===== src/rtl/neo_pkg.sv =====
// Shared types for the sample-memory arbiter.
//   owner_t     : requester id (0 = host/loader, 1 = NEO engine)
//   arb_state_t : arbiter lock state
//   rd_tag_t    : read-return tag carried alongside the Memory read latency
package neo_pkg;

  localparam int unsigned NEO_N = 16;  // default sample word width
  localparam int unsigned NEO_M = 32;  // default memory depth

  typedef logic owner_t;

  typedef enum logic [1:0] {
    IDLE,
    OWN0,
    OWN1
  } arb_state_t;

  typedef struct packed {
    logic   valid;
    owner_t owner;
  } rd_tag_t;

endpackage


===== src/rtl/neo_rd_tag_pipe.sv =====
// Latency-matched shift register of read tags.
// A tag entered on tag_in appears on tag_out DEPTH cycles later; DEPTH = 0
// is a combinational pass-through.
//   clk       : clock, rising edge
//   rst_n     : asynchronous active-low clear of every stage
//   tag_in    : tag of the read accepted this cycle
//   tag_out   : tag whose Memory data is on mem_rdata this cycle
//   any_valid : at least one read is still in flight inside the pipe
module neo_rd_tag_pipe
  import neo_pkg::*;
#(
  parameter int unsigned DEPTH = 1
) (
  input  logic    clk,
  input  logic    rst_n,
  input  rd_tag_t tag_in,
  output rd_tag_t tag_out,
  output logic    any_valid
);

  if (DEPTH == 0) begin : g_pass
    always_comb begin
      tag_out   = tag_in;
      any_valid = 1'b0;
    end
  end else begin : g_pipe
    rd_tag_t stage_q [DEPTH];
    rd_tag_t stage_d [DEPTH];

    always_comb begin
      stage_d[0] = tag_in;
      for (int unsigned i = 1; i < DEPTH; i++) begin
        stage_d[i] = stage_q[i-1];
      end
    end

    always_ff @(posedge clk or negedge rst_n) begin
      if (!rst_n) begin
        for (int unsigned i = 0; i < DEPTH; i++) begin
          stage_q[i] <= '0;
        end
      end else begin
        stage_q <= stage_d;
      end
    end

    always_comb begin
      tag_out   = stage_q[DEPTH-1];
      any_valid = 1'b0;
      for (int unsigned i = 0; i < DEPTH; i++) begin
        any_valid = any_valid | stage_q[i].valid;
      end
    end
  end

endmodule


===== src/rtl/neo_mem_arbiter.sv =====
// Two-requester arbiter in front of the single sample Memory.
// Requester 0 is the host/loader, requester 1 the NEO engine. One access per
// cycle, round-robin on ties, optional burst lock bounded by LOCK_MAX, and
// read returns routed back to the issuing requester after RD_LAT cycles.
//   Clk, reset          : clock (rising edge), async active-low reset
//   reqX/weX/lockX      : request, write(1)/read(0), keep grant next cycle
//   addrX/wdataX        : word address and write data
//   gntX                : combinational grant; access taken when reqX & gntX
//   rvalidX, rdata_out  : read return for requester X, shared data bus
//   mem_*               : straight to Memory read/write ports
//   busy                : a read is in flight or a lock is held
module neo_mem_arbiter
  import neo_pkg::*;
#(
  parameter int unsigned N        = NEO_N,
  parameter int unsigned M        = NEO_M,
  parameter int unsigned RD_LAT   = 1,
  parameter int unsigned LOCK_MAX = 8
) (
  input  logic                   Clk,
  input  logic                   reset,
  input  logic                   req0,
  input  logic                   req1,
  input  logic                   we0,
  input  logic                   we1,
  input  logic                   lock0,
  input  logic                   lock1,
  input  logic [$clog2(M)-1:0]   addr0,
  input  logic [$clog2(M)-1:0]   addr1,
  input  logic signed [N-1:0]    wdata0,
  input  logic signed [N-1:0]    wdata1,
  output logic                   gnt0,
  output logic                   gnt1,
  output logic                   rvalid0,
  output logic                   rvalid1,
  output logic signed [N-1:0]    rdata_out,
  output logic [$clog2(M)-1:0]   mem_raddr,
  output logic [$clog2(M)-1:0]   mem_waddr,
  output logic signed [N-1:0]    mem_wdata,
  output logic                   mem_we,
  input  logic signed [N-1:0]    mem_rdata,
  output logic                   busy
);

  localparam int unsigned AW = $clog2(M);
  localparam int unsigned CW = $clog2(LOCK_MAX + 1);

  arb_state_t          state_q, state_d;
  owner_t              last_gnt_q, last_gnt_d;
  logic [CW-1:0]       lock_cnt_q, lock_cnt_d;
  logic [AW-1:0]       raddr_q, raddr_d;
  logic [AW-1:0]       waddr_q, waddr_d;
  logic signed [N-1:0] wdata_q, wdata_d;

  owner_t              sel;
  logic                acc;
  logic                sel_req;
  logic                sel_we;
  logic                sel_lock;
  logic [AW-1:0]       sel_addr;
  logic signed [N-1:0] sel_wdata;
  logic                do_wr;
  logic                do_rd;

  rd_tag_t             tag_in;
  rd_tag_t             tag_out;
  logic                pipe_busy;

  // Grant selection and the selected requester's access fields.
  always_comb begin
    gnt0 = 1'b0;
    gnt1 = 1'b0;
    unique case (state_q)
      OWN0: gnt0 = 1'b1;
      OWN1: gnt1 = 1'b1;
      default: begin
        if (req0 && req1) begin
          // Tie goes to whoever was not granted last.
          gnt0 = last_gnt_q;
          gnt1 = ~last_gnt_q;
        end else begin
          gnt0 = req0;
          gnt1 = req1;
        end
      end
    endcase
    if (!reset) begin
      gnt0 = 1'b0;
      gnt1 = 1'b0;
    end

    sel       = gnt1;
    sel_req   = sel ? req1   : req0;
    sel_we    = sel ? we1    : we0;
    sel_lock  = sel ? lock1  : lock0;
    sel_addr  = sel ? addr1  : addr0;
    sel_wdata = sel ? wdata1 : wdata0;
    acc       = (gnt0 & req0) | (gnt1 & req1);
    do_wr     = acc & sel_we;
    do_rd     = acc & ~sel_we;
  end

  // Memory port drive; address/data registers keep the last used value.
  always_comb begin
    mem_we    = do_wr;
    mem_waddr = do_wr ? sel_addr  : waddr_q;
    mem_wdata = do_wr ? sel_wdata : wdata_q;
    mem_raddr = do_rd ? sel_addr  : raddr_q;
    waddr_d   = mem_waddr;
    wdata_d   = mem_wdata;
    raddr_d   = mem_raddr;

    tag_in.valid = do_rd;
    tag_in.owner = sel;
  end

  // Lock FSM and round-robin history.
  always_comb begin
    state_d    = state_q;
    lock_cnt_d = lock_cnt_q;
    last_gnt_d = acc ? sel : last_gnt_q;
    unique case (state_q)
      IDLE: begin
        if (acc && sel_lock) begin
          state_d    = sel ? OWN1 : OWN0;
          lock_cnt_d = '0;
        end
      end
      default: begin
        // In a locked state sel is always the owner, so sel_req/sel_lock
        // describe the owner even when it is not accessing.
        lock_cnt_d = lock_cnt_q + CW'(1);
        if (!sel_req || (acc && !sel_lock) || (lock_cnt_d == CW'(LOCK_MAX))) begin
          state_d = IDLE;
        end
      end
    endcase
  end

  always_ff @(posedge Clk or negedge reset) begin
    if (!reset) begin
      state_q    <= IDLE;
      last_gnt_q <= 1'b1;
      lock_cnt_q <= '0;
      raddr_q    <= '0;
      waddr_q    <= '0;
      wdata_q    <= '0;
    end else begin
      state_q    <= state_d;
      last_gnt_q <= last_gnt_d;
      lock_cnt_q <= lock_cnt_d;
      raddr_q    <= raddr_d;
      waddr_q    <= waddr_d;
      wdata_q    <= wdata_d;
    end
  end

  neo_rd_tag_pipe #(
    .DEPTH(RD_LAT)
  ) u_tag_pipe (
    .clk       (Clk),
    .rst_n     (reset),
    .tag_in    (tag_in),
    .tag_out   (tag_out),
    .any_valid (pipe_busy)
  );

  always_comb begin
    rvalid0   = tag_out.valid & ~tag_out.owner;
    rvalid1   = tag_out.valid &  tag_out.owner;
    rdata_out = mem_rdata;
    busy      = pipe_busy | (state_q != IDLE);
  end

endmodule


===== config.mk =====
export PLATFORM = ihp-sg13g2
export DESIGN_NAME = neo_mem_arbiter
export DESIGN_NICKNAME = d
export VERILOG_FILES = /design/src/rtl/neo_pkg.sv /design/src/rtl/neo_rd_tag_pipe.sv /design/src/rtl/neo_mem_arbiter.sv
export SDC_FILE = /design/constraint.sdc
export NUM_CORES = 1
export LEC_CHECK = 0
export BUFFER_PORTS_ARGS = -buffer_cell sg13g2_buf_2
export CORE_UTILIZATION = 45
export DETAILED_ROUTE_END_ITERATION = 12
export PLACE_DENSITY = 0.79
export SYNTH_ARGS = -nofsm -noshare
export SYNTH_HDL_FRONTEND = slang
export SYNTH_HIERARCHICAL = 1
export SYNTH_SLANG_ARGS = --single-unit

===== constraint.sdc =====
create_clock -name Clk -period 1.9 [get_ports Clk]
set_input_delay 0.095 -clock Clk [delete_from_list [all_inputs] [get_ports Clk]]
set_output_delay 0.095 -clock Clk [all_outputs]
set_load 0.05 [all_outputs]

==> reports/summary.txt, run 1 <==
Root buffer cell = sg13g2_buf_4
RePlAce Congestion = 0.560
Share of the clock period used by the worst path = 90.8%
Simple-gate share of the synthesized area = 13.0%
Number of cell rows = 22
Power per cell area = 737 nW/um^2
Combined buffer and inverter count along the critical path = 2
Beginning of the worst hold path = req0
R2r endpoint = wdata_q[14]$_DFF_PN0_
Post-synthesis sequential element count = 35
Count of input and output buffers = 81
Reg2reg setup slack = 510 ps
Mux cell area share after synthesis = 24.7%
Core outline area = 7260 um^2
Number of different library cells in the post-synthesis netlist = 27
Post-synthesis instance total = 174
Fraction of layout instances using a drive strength above 1 = 37.5%
Highest Clock Rate = 0.579 GHz
CP Max Fanout = 8
Clock sinks = 35
Sum of routed wire segments on Metal2 = 3.61 mm
Post-layout utilization of the core = 58.0%
Hold Crit Endpoint = last_gnt_q$_DFFE_PN1P_
Worst Path Class, Setup = reg2out
Leakage Power = 0.216 uW
Cell with the largest stage delay on the worst path = sg13g2_dfrbpq_1
Starting DRC count in detailed routing = 131
Later-pin clock latency in the skew report = 220 ps
Transition time at the pin with the least slew margin = 215 ps
Worst min-delay path class = in2reg
Count of nets left with antenna violations after detail routing = 0
Max VDD drop = 4.43 mV
Deepest level of the CTS H-tree = 3
Hpwl dp = 5.54 mm
Largest net degree at the start of global routing = 9
Run status = finished, final reports clean
Final critical delay including setup and external delays = 1730 ps
Post-detailed-route wirelength per cell = 26.0 um
Number of warnings printed during yosys synthesis = 4
Global-route wire length before repair = 10.7 mm
Relative slew margins = 91.4%
Main combinational cell family by area after synthesis = multiplexers
Critical Path, Cell by Cell = nand2b_1 > a21o_1 > nand3_1 > a21oi_2 > buf_1 > mux2_1 > buf_2
Global Route Usage Sum = 6.43%
Required @ worst endpoint = 1800 ps
Register area share after synthesis = 49.5%
Width of the die = 123 um
Family with the most delay on the worst path = buffers and inverters
Leading cell types in the layout, fill and taps excluded = sg13g2_buf_2 (83), sg13g2_mux2_1 (45), sg13g2_dfrbpq_1 (35)
Routed wire length on Metal3 = 2.99 mm
Initial standard-cell utilization of the core = 47.7%
Worst reg2reg path startpoint = state_q[0]$_DFFE_PN0P_
Data arrival time of the critical path = 1630 ps
Max-slew violation count = 0
Mean instance size in the synthesized netlist = 19.9 um^2
Element type at the critical path start = flip-flop
Final net count = 322
FILL cells = 397
Routed Metal4 length = 134 um
TritonCTS clock tree = done
Share of the synthesized area in compound gates (AO/OA/AOI/OAI) = 4.81%
Post-Place Cells = 244
Vias in the first global route = 1641
Clock tree skew after final layout = 2.95 ps
Detailed-route vias per instance = 5.72
CP peak stage delay = 260 ps
Power after layout = 3110 uW
Die Span Y = 123 um
Number of buffers on the longest clock path = 2
Tap cell instance count = 0
Instance count along the most critical hold path = 3
Max-fanout violation count = 0
# setup viols final = 0
Final cell count without fillers = 259
Clock input transition at the sequential cells of the worst setup and hold paths = 40 ps
Detailed-route wire length = 6.73 mm
Initial DRT Pass Iterations = 4
Final hold viol count = 0
Synth Net Count = 240
DIE AREA = 15100 um^2
Count of boundary I/O pins = 114
Number of violations of the max-capacitance limit = 0
Total negative slack = 0 ps
Synthesized cell area = 3460 um^2
CP Capture Type = primary output
DRC violation count after routing = 0
Worst-case hold slack = 106 ps
Vias after detailed routing = 1481
Post-synthesis share of cell area spent on xor and xnor gates = 0.419%
Area growth from synthesis to layout = 21.7%
Number of antenna violations at the first check in global routing = 0
Reg2Reg Depth = 6
Number of clock buffers inserted by TritonCTS = 9
Leading cell type in the layout, fill and taps excluded = sg13g2_buf_2
Ant. Diodes = 0
Top routing layer in use = Metal4
Congestion Overflow GR = 0
==> layer usage <==
| metal | GRT usage, % | vias to the layer above |
|---|---|---|
| Metal1 | - | 790 |
| Metal2 | 16.6 | 661 |
| Metal3 | 9.89 | 30 |
| Metal4 | 0.0921 | 0 |
| Metal5 | 0 | - |
==> worst register-to-register path, delay by kind of cell (launching register included) <==
family                 cells  stage delay, ps
AO/OA/AOI/OAI              2             290
buffers and inverters      1             230
flip-flops                 1             260
multiplexers               1             220
AND/OR/NAND/NOR            2             260
==> cells in the mapped netlist <==
library cell / instances / area [um^2]
sg13g2_buf_2: 3 / 27.2
sg13g2_mux2_2: 2 / 39.9
sg13g2_nand2_2: 1 / 10.9
sg13g2_and3_1: 4 / 50.8
sg13g2_and2_1: 2 / 18.1
sg13g2_nor3_1: 1 / 9.07
sg13g2_nand4_1: 2 / 21.8
sg13g2_buf_1: 17 / 123
sg13g2_a21oi_2: 1 / 14.5
sg13g2_or3_1: 1 / 12.7
sg13g2_nand3_1: 8 / 72.6
sg13g2_inv_1: 3 / 16.3
sg13g2_a22oi_1: 5 / 54.2
sg13g2_nor2_1: 3 / 21.8
sg13g2_mux2_1: 45 / 816
sg13g2_a21o_1: 2 / 25.4
sg13g2_nand2b_1: 6 / 54.4
sg13g2_xnor2_1: 1 / 14.5
sg13g2_dfrbpq_1: 35 / 1710
sg13g2_buf_8: 4 / 94.3
sg13g2_nand2b_2: 1 / 14.5
sg13g2_nand3b_1: 2 / 25.4
sg13g2_o21ai_1: 7 / 63.5
sg13g2_a21oi_1: 1 / 9.07
sg13g2_or2_1: 3 / 27.2
sg13g2_nor2b_1: 5 / 45.4
sg13g2_nand2_1: 9 / 65.3
==> per-stage QoR <==
step / worst slack, ps / instance area, um^2
floorplan: 526 / 3460
global placement: 327 / 4050
detailed placement: 251 / 4050
CTS: 8.13 / 4210
global route: -4.61 / 4220
finish: 174 / 4220
==> sequential cells by signal, summed over array words and instances, names as in the netlist <==
signal / cells
lock_cnt_q: 4
last_gnt_q: 1
state_q: 2
u_tag_pipe/any_valid: 1
waddr_q: 5
u_tag_pipe/tag_out: 1
raddr_q: 5
wdata_q: 16
==> worst max path at each step <==
stage | from | to | slack [ps] | cells after the start
2_1_floorplan | state_q[1]$_DFFE_PN0P_ | raddr_q[2]$_DFF_PN0_ | 530 | 6
3_3_place_gp | state_q[1]$_DFFE_PN0P_ | mem_raddr[3] | 330 | 7
3_5_place_dp | state_q[1]$_DFFE_PN0P_ | mem_waddr[3] | 250 | 7
6_report | state_q[0]$_DFFE_PN0P_ | mem_wdata[14] | 170 | 7
5_1_grt | state_q[1]$_DFFE_PN0P_ | mem_raddr[3] | -5 | 7
4_1_cts | state_q[1]$_DFFE_PN0P_ | mem_raddr[3] | 8 | 7
==> where the power goes <==
| group | switching [uW] | internal, uW |
|---|---|---|
| registers | 82.8 | 1440 |
| logic | 788 | 449 |
| clock network | 169 | 181 |
| total | 1040 | 2070 |
==> final cells by class <==
class / count / area, um^2 / area share (%)
Timing Repair Buffer: 95 / 840 / 19.9
Inverter: 3 / 16.3 / 0.387
Clock buffer: 9 / 131 / 3.10
Sequential cell: 35 / 1710 / 40.7
Multi-Input combinational cell: 112 / 1490 / 35.3
Clock inverter: 5 / 27.2 / 0.645
==> timing repair <==
action,in CTS,in global routing
setup endpoints to repair,0,18
setup buffers,0,1
gates resized for setup,0,2
hold buffers,0,0
==> cells by family (layout without fill, tap and decap cells) <==
group           count (synthesis)  after routing
simple gates                   48             48
mux                            47             47
flops                          35             35
buf+inv                        27            112
compound gates                 16             16
xor+xnor                        1              1
No activity file was read; power rests on OpenSTA's default activity.
==> inputs of run 2 (changes only) <==
CTS_CLUSTER_SIZE = 5   (was not set)
PLACE_DENSITY = 0.84   (was 0.79)
==> run 2 against run 1 <==
Compared with the run above:
- sequential power is essentially flat
- sequential share of layout area shrank 0.12 points
- via count grew 1.6%
- design area grew 0.30%
- hold slack gained 21 ps
- non-clock buffer count grew 1
- global-route usage grew 0.43 points
- count of clock-buffer cells in the layout is the same
- first-iteration DRC count shrank 11%
- combinational power is essentially flat
- register-to-register slack is essentially flat
- wire length grew 9.1%
==> reports/summary.txt, run 2 (synthesis gave the netlist of run 1 again) <==
Later-pin clock latency in the skew report = 220 ps
Family with the most delay on the worst path = compound AO/OA/AOI/OAI gates
Worst reg2reg path startpoint = state_q[0]$_DFFE_PN0P_
RePlAce Congestion = 0.552
Number of violations of the max-capacitance limit = 0
Data arrival time of the critical path = 1640 ps
CP Max Fanout = 8
Tap cell instance count = 0
Final hold viol count = 0
Detailed-route vias per instance = 5.79
Global Route Usage Sum = 6.86%
Reg2reg setup slack = 510 ps
Largest registers = wdata_q: 16 flops, raddr_q: 5 flops, waddr_q: 5 flops
Final cell count without fillers = 260
DRC violation count after routing = 0
Worst min-delay path class = in2reg
Element type at the critical path start = flip-flop
FILL cells = 384
Number of clock buffers inserted by TritonCTS = 9
Post-CTS Hold Buffers = 0
Count of nets left with antenna violations after detail routing = 0
Largest net degree at the start of global routing = 9
Crit. path cell count = 7
Reg with most FFs = wdata_q
Clock sinks = 35
Relative slew margins = 91.1%
Initial standard-cell utilization of the core = 47.7%
Leading cell type in the layout, fill and taps excluded = sg13g2_buf_2
Starting DRC count in detailed routing = 116
Deepest level of the CTS H-tree = 3
Required @ worst endpoint = 1800 ps
Destination of the critical timing path = mem_wdata[2]
Global-route wire length before repair = 11.3 mm
Clock tree skew after final layout = 3.53 ps
Core outline area = 7260 um^2
Hpwl dp = 5.97 mm
Leading cell types in the layout, fill and taps excluded = sg13g2_buf_2 (86), sg13g2_mux2_1 (45), sg13g2_dfrbpq_1 (35)
Detailed-route wire length = 7.34 mm
Post-layout utilization of the core = 58.2%
Die Span Y = 123 um
R2r endpoint = wdata_q[14]$_DFF_PN0_
Cell with the largest stage delay on the worst path = sg13g2_dfrbpq_1
CP Capture Type = primary output
Unrepaired setup endpoints after global routing = no
Worst Path Class, Setup = reg2out
# setup viols final = 0
Max-fanout violation count = 0
Number of buffers on the longest clock path = 2
Transition time at the pin with the least slew margin = 224 ps
Congestion Overflow GR = 0
Final critical delay including setup and external delays = 1730 ps
Post-detailed-route wirelength per cell = 28.2 um
Number of flip-flops in the largest register = 16
Final net count = 323
Root buffer cell = sg13g2_buf_4
Count of boundary I/O pins = 114
TritonCTS clock tree = done
Vias in the first global route = 1592
Ant. Diodes = 0
Number of antenna violations at the first check in global routing = 0
Run status = finished, final reports clean
Total negative slack = 0 ps
Area growth from synthesis to layout = 22.1%
Power per cell area = 737 nW/um^2
Leakage Power = 0.220 uW
Clock input transition at the sequential cells of the worst setup and hold paths = 40 ps
CP peak stage delay = 260 ps
Most common cell type on the critical path = sg13g2_buf_2
Worst setup path startpoint = state_q[0]$_DFFE_PN0P_
Initial DRT Pass Iterations = 4
Reg2Reg Depth = 6
Width of the die = 123 um
Highest Clock Rate = 0.578 GHz
Max-slew violation count = 0
Number of cell rows = 22
Worst-case hold slack = 128 ps
Count of input and output buffers = 81
Combined buffer and inverter count along the critical path = 2
Fraction of layout instances using a drive strength above 1 = 38.5%
Critical Path, Cell by Cell = nand2b_1 > a21o_1 > nand3_1 > a21oi_2 > buf_2 > mux2_1 > buf_2
DIE AREA = 15100 um^2
Share of the clock period used by the worst path = 91.1%
Post-Place Cells = 244
Max VDD drop = 9.72 mV
Vias after detailed routing = 1505
==> run 2: cell count changes in the layout (fill, tap and decap cells not counted), sizes merged <==
cell | previous run | this run
buf | 104 | 105
==> run 2: how the worst min path moves through the flow <==
stage                             start                endpoint  slack (ps)  cells after the start
after floorplan                   reset  last_gnt_q$_DFFE_PN1P_         190                      0
after global placement    mem_rdata[10]           rdata_out[10]         190                      0
after detailed placement  mem_rdata[10]           rdata_out[10]         190                      0
after CTS                          req0  last_gnt_q$_DFFE_PN1P_         110                      3
after global routing               req0  last_gnt_q$_DFFE_PN1P_         130                      3
final                              req0  last_gnt_q$_DFFE_PN1P_         130                      3
==> run 2: routing by layer <==
metal   track usage [%]  wire, um
Metal3             10.7      3360
Metal5                0         0
Metal4           0.0307       158
Metal2             17.6      3830
==> run 2: repair_timing <==
item / 4_1_cts / 5_1_grt
setup buffers: 0 / 2
setup endpoints to repair: 0 / 24
gates resized for setup: 0 / 4
==> run 2: per-stage QoR <==
stage               instance area [um^2]  power [uW]  worst slack [ps]
floorplan                           3460        2470               526
global placement                    4050        2760               337
detailed placement                  4050        2780               277
CTS                                 4210        3140              25.7
global route                        4230        3270             0.888
finish                              4230        3120               168
==> run 2: final cells by class <==
type / instances / area, um^2 / share of cell area [%]
inverters: 3 / 16.3 / 0.386
flip-flops and latches: 35 / 1710 / 40.5
clock buffers: 9 / 131 / 3.09
repair buffers: 96 / 853 / 20.2
multi-input cells: 112 / 1490 / 35.2
clock inverters: 5 / 27.2 / 0.644
==> run 2: power by group <==
group	total (uW)	switching (uW)	internal [uW]
registers	1520	86.1	1440
logic	1250	794	452
clock network	347	166	181
total	3120	1050	2070
==> run 2: worst reg2reg max path, stage delays in order, from the launching register on <==
cell and delay [ps]:
sg13g2_dfrbpq_1 260, sg13g2_nand2b_1 130, sg13g2_a21o_1 130, sg13g2_nand3_1 130
sg13g2_a21oi_2 220, sg13g2_buf_2 210, sg13g2_mux2_1 200
==> inputs of run 3 (changes only) <==
--- a/config.mk
+++ b/config.mk
@@ -12,2 +12,3 @@
 export PLACE_DENSITY = 0.84
+export REMOVE_ABC_BUFFERS = 1
 export SYNTH_ARGS = -nofsm -noshare
==> constraint.sdc (replaced) <==
create_clock -name Clk -period 1.9 [get_ports Clk]
set_input_delay 0.19 -clock Clk [delete_from_list [all_inputs] [get_ports Clk]]
set_output_delay 0.19 -clock Clk [all_outputs]
set_load 0.05 [all_outputs]
==> run 3 against run 2 <==
Compared with the run above:
- critical path depth stayed put
- clock power is 3% higher
- clock skew about the same
- critical path type unchanged
- largest cell class unchanged
==> reports/summary.txt, run 3 (synthesis gave the netlist of run 1 again) <==
Net Sw Power = 1070 uW
Ant. Diodes = 0
Run status = finished, final reports clean
# setup viols final = 0
CP Max Fanout = 8
Transition time at the pin with the least slew margin = 244 ps
Combined buffer and inverter count along the critical path = 2
Number of clock buffers inserted by TritonCTS = 9
RePlAce Congestion = 0.552
Total negative slack = 0 ps
Switching portion of total power = 33.9%
Root buffer cell = sg13g2_buf_4
Power per cell area = 736 nW/um^2
Number of antenna violations at the first check in global routing = 0
Tap cell instance count = 0
Die Span Y = 123 um
Element type at the critical path start = flip-flop
Data arrival time of the critical path = 1620 ps
Hpwl dp = 6.14 mm
Final hold viol count = 0
FILL cells = 358
Family with the most delay on the worst path = buffers and inverters
Leading cell type in the layout, fill and taps excluded = sg13g2_buf_2
Later-pin clock latency in the skew report = 220 ps
Post-CTS Hold Buffers = 0
Metal3 Use GR = 12.0%
Most used routing layer in global routing = Metal2
Number of buffers on the longest clock path = 2
Share of the clock period used by the worst path = 95.2%
Detailed-route vias per instance = 5.77
Core outline area = 7260 um^2
Reg with most FFs = wdata_q
Critical Path, Cell by Cell = nand2b_1 > a21o_1 > nand3_1 > a21oi_2 > buf_1 > mux2_1 > buf_2
Share of total power in sequential cells = 48.4%
TritonCTS clock tree = done
Max VDD drop = 2.46 mV
Congestion Overflow GR = 0
Final cell count without fillers = 266
Clock tree skew after final layout = 3.90 ps
Post-detailed-route wirelength per cell = 28.6 um
Count of boundary I/O pins = 114
CP peak stage delay = 260 ps
Leakage Power = 0.221 uW
Clock input transition at the sequential cells of the worst setup and hold paths = 40 ps
Int Power = 2080 uW
Highest Clock Rate = 0.553 GHz
Deepest level of the CTS H-tree = 3
Count of nets left with antenna violations after detail routing = 0
Number of violations of the max-capacitance limit = 0
Global Route Usage Sum = 6.73%
Width of the die = 123 um
Detailed-route wire length = 7.60 mm
Leading cell types in the layout, fill and taps excluded = sg13g2_buf_2 (85), sg13g2_mux2_1 (45), sg13g2_dfrbpq_1 (35)
Fraction of layout instances using a drive strength above 1 = 37.2%
Largest net degree at the start of global routing = 9
Post-Place Cells = 244
Final critical delay including setup and external delays = 1810 ps
DRC violation count after routing = 0
DIE AREA = 15100 um^2
Number of flip-flops in the largest register = 16
Worst min-delay path class = in2async
Required @ worst endpoint = 1710 ps
Post-layout utilization of the core = 58.8%
Worst Path Class, Setup = reg2out
Vias in the first global route = 1650
Count of input and output buffers = 81
Area growth from synthesis to layout = 23.3%
Max-fanout violation count = 0
Max-slew violation count = 0
Global-route wire length before repair = 11.2 mm
Clock sinks = 35
Starting DRC count in detailed routing = 99
GR Metal2 Demand/Resource = 15.0%
Cell with the largest stage delay on the worst path = sg13g2_dfrbpq_1
Clock group share of total power = 11.4%
Vias after detailed routing = 1534
Relative slew margins = 90.3%
CP Capture Type = primary output
Initial standard-cell utilization of the core = 47.7%
Unrepaired setup endpoints after global routing = yes
Final net count = 329
Largest registers = wdata_q: 16 flops, raddr_q: 5 flops, waddr_q: 5 flops
Number of cell rows = 22
Logic gate share of total power = 40.1%
Initial DRT Pass Iterations = 5
Metal4 usage in global routing = 0.276%
==> run 3: changes by cell type in the layout (fill, tap and decap cells not counted) <==
| cell | before | now |
|---|---|---|
| sg13g2_buf_2 | 86 | 85 |
| sg13g2_buf_1 | 10 | 17 |
==> run 3: layout make-up <==
class	instances	area (um^2)	share of cell area, %
Sequential cell	35	1710	40.1
Multi-Input combinational cell	112	1490	34.8
Timing Repair Buffer	102	894	20.9
Clock buffer	9	131	3.06
Clock inverter	5	27.2	0.637
Inverter	3	16.3	0.382
==> run 3: power by group through the flow <==
stage	Combinational, uW	Clock [uW]	Sequential [uW]
after detailed placement	1260	0	1530
after floorplan	901	0	1510
after global routing	1330	393	1540
after global placement	1240	0	1520
final	1260	359	1520
after CTS	1270	363	1520
==> run 3: timing repair <==
item | in CTS | in global routing
endpoints found under the setup margin | 7 | 26
gates resized for setup | 2 | 1
pin swaps | 0 | 2
setup buffers | 0 | 8
==> run 3: per-stage QoR <==
step           setup WS (ps)  area (um^2)  power [uW]  hold WS (ps)
2_1_floorplan            241         3220        2410           285
6_report                90.3         4270        3140           202
3_5_place_dp             192         4050        2790           303
4_1_cts                 40.8         4210        3150           198
3_3_place_gp             264         4050        2770           299
5_1_grt                -3.80         4270        3260           198
==> run 3: final timing paths <==
kind	start	endpoint	slack [ps]	depth (start not counted)
setup reg to reg	state_q[0]$_DFFE_PN0P_	wdata_q[12]$_DFF_PN0_	530	6
max in group asynchronous	reset	wdata_q[1]$_DFF_PN0_	770	5
min in group Clk	req0	last_gnt_q$_DFFE_PN1P_	210	3
hold / removal	reset	raddr_q[0]$_DFF_PN0_	200	1
hold reg to reg	last_gnt_q$_DFFE_PN1P_	last_gnt_q$_DFFE_PN1P_	320	2
setup / recovery	state_q[0]$_DFFE_PN0P_	mem_waddr[0]	90	7
==> run 3: routing by layer <==
layer / routed length [um] / up-vias
Metal3: 3750 / 20
Metal5: 0 / -
Metal2: 3690 / 715
Metal4: 161 / 0
Metal1: - / 799
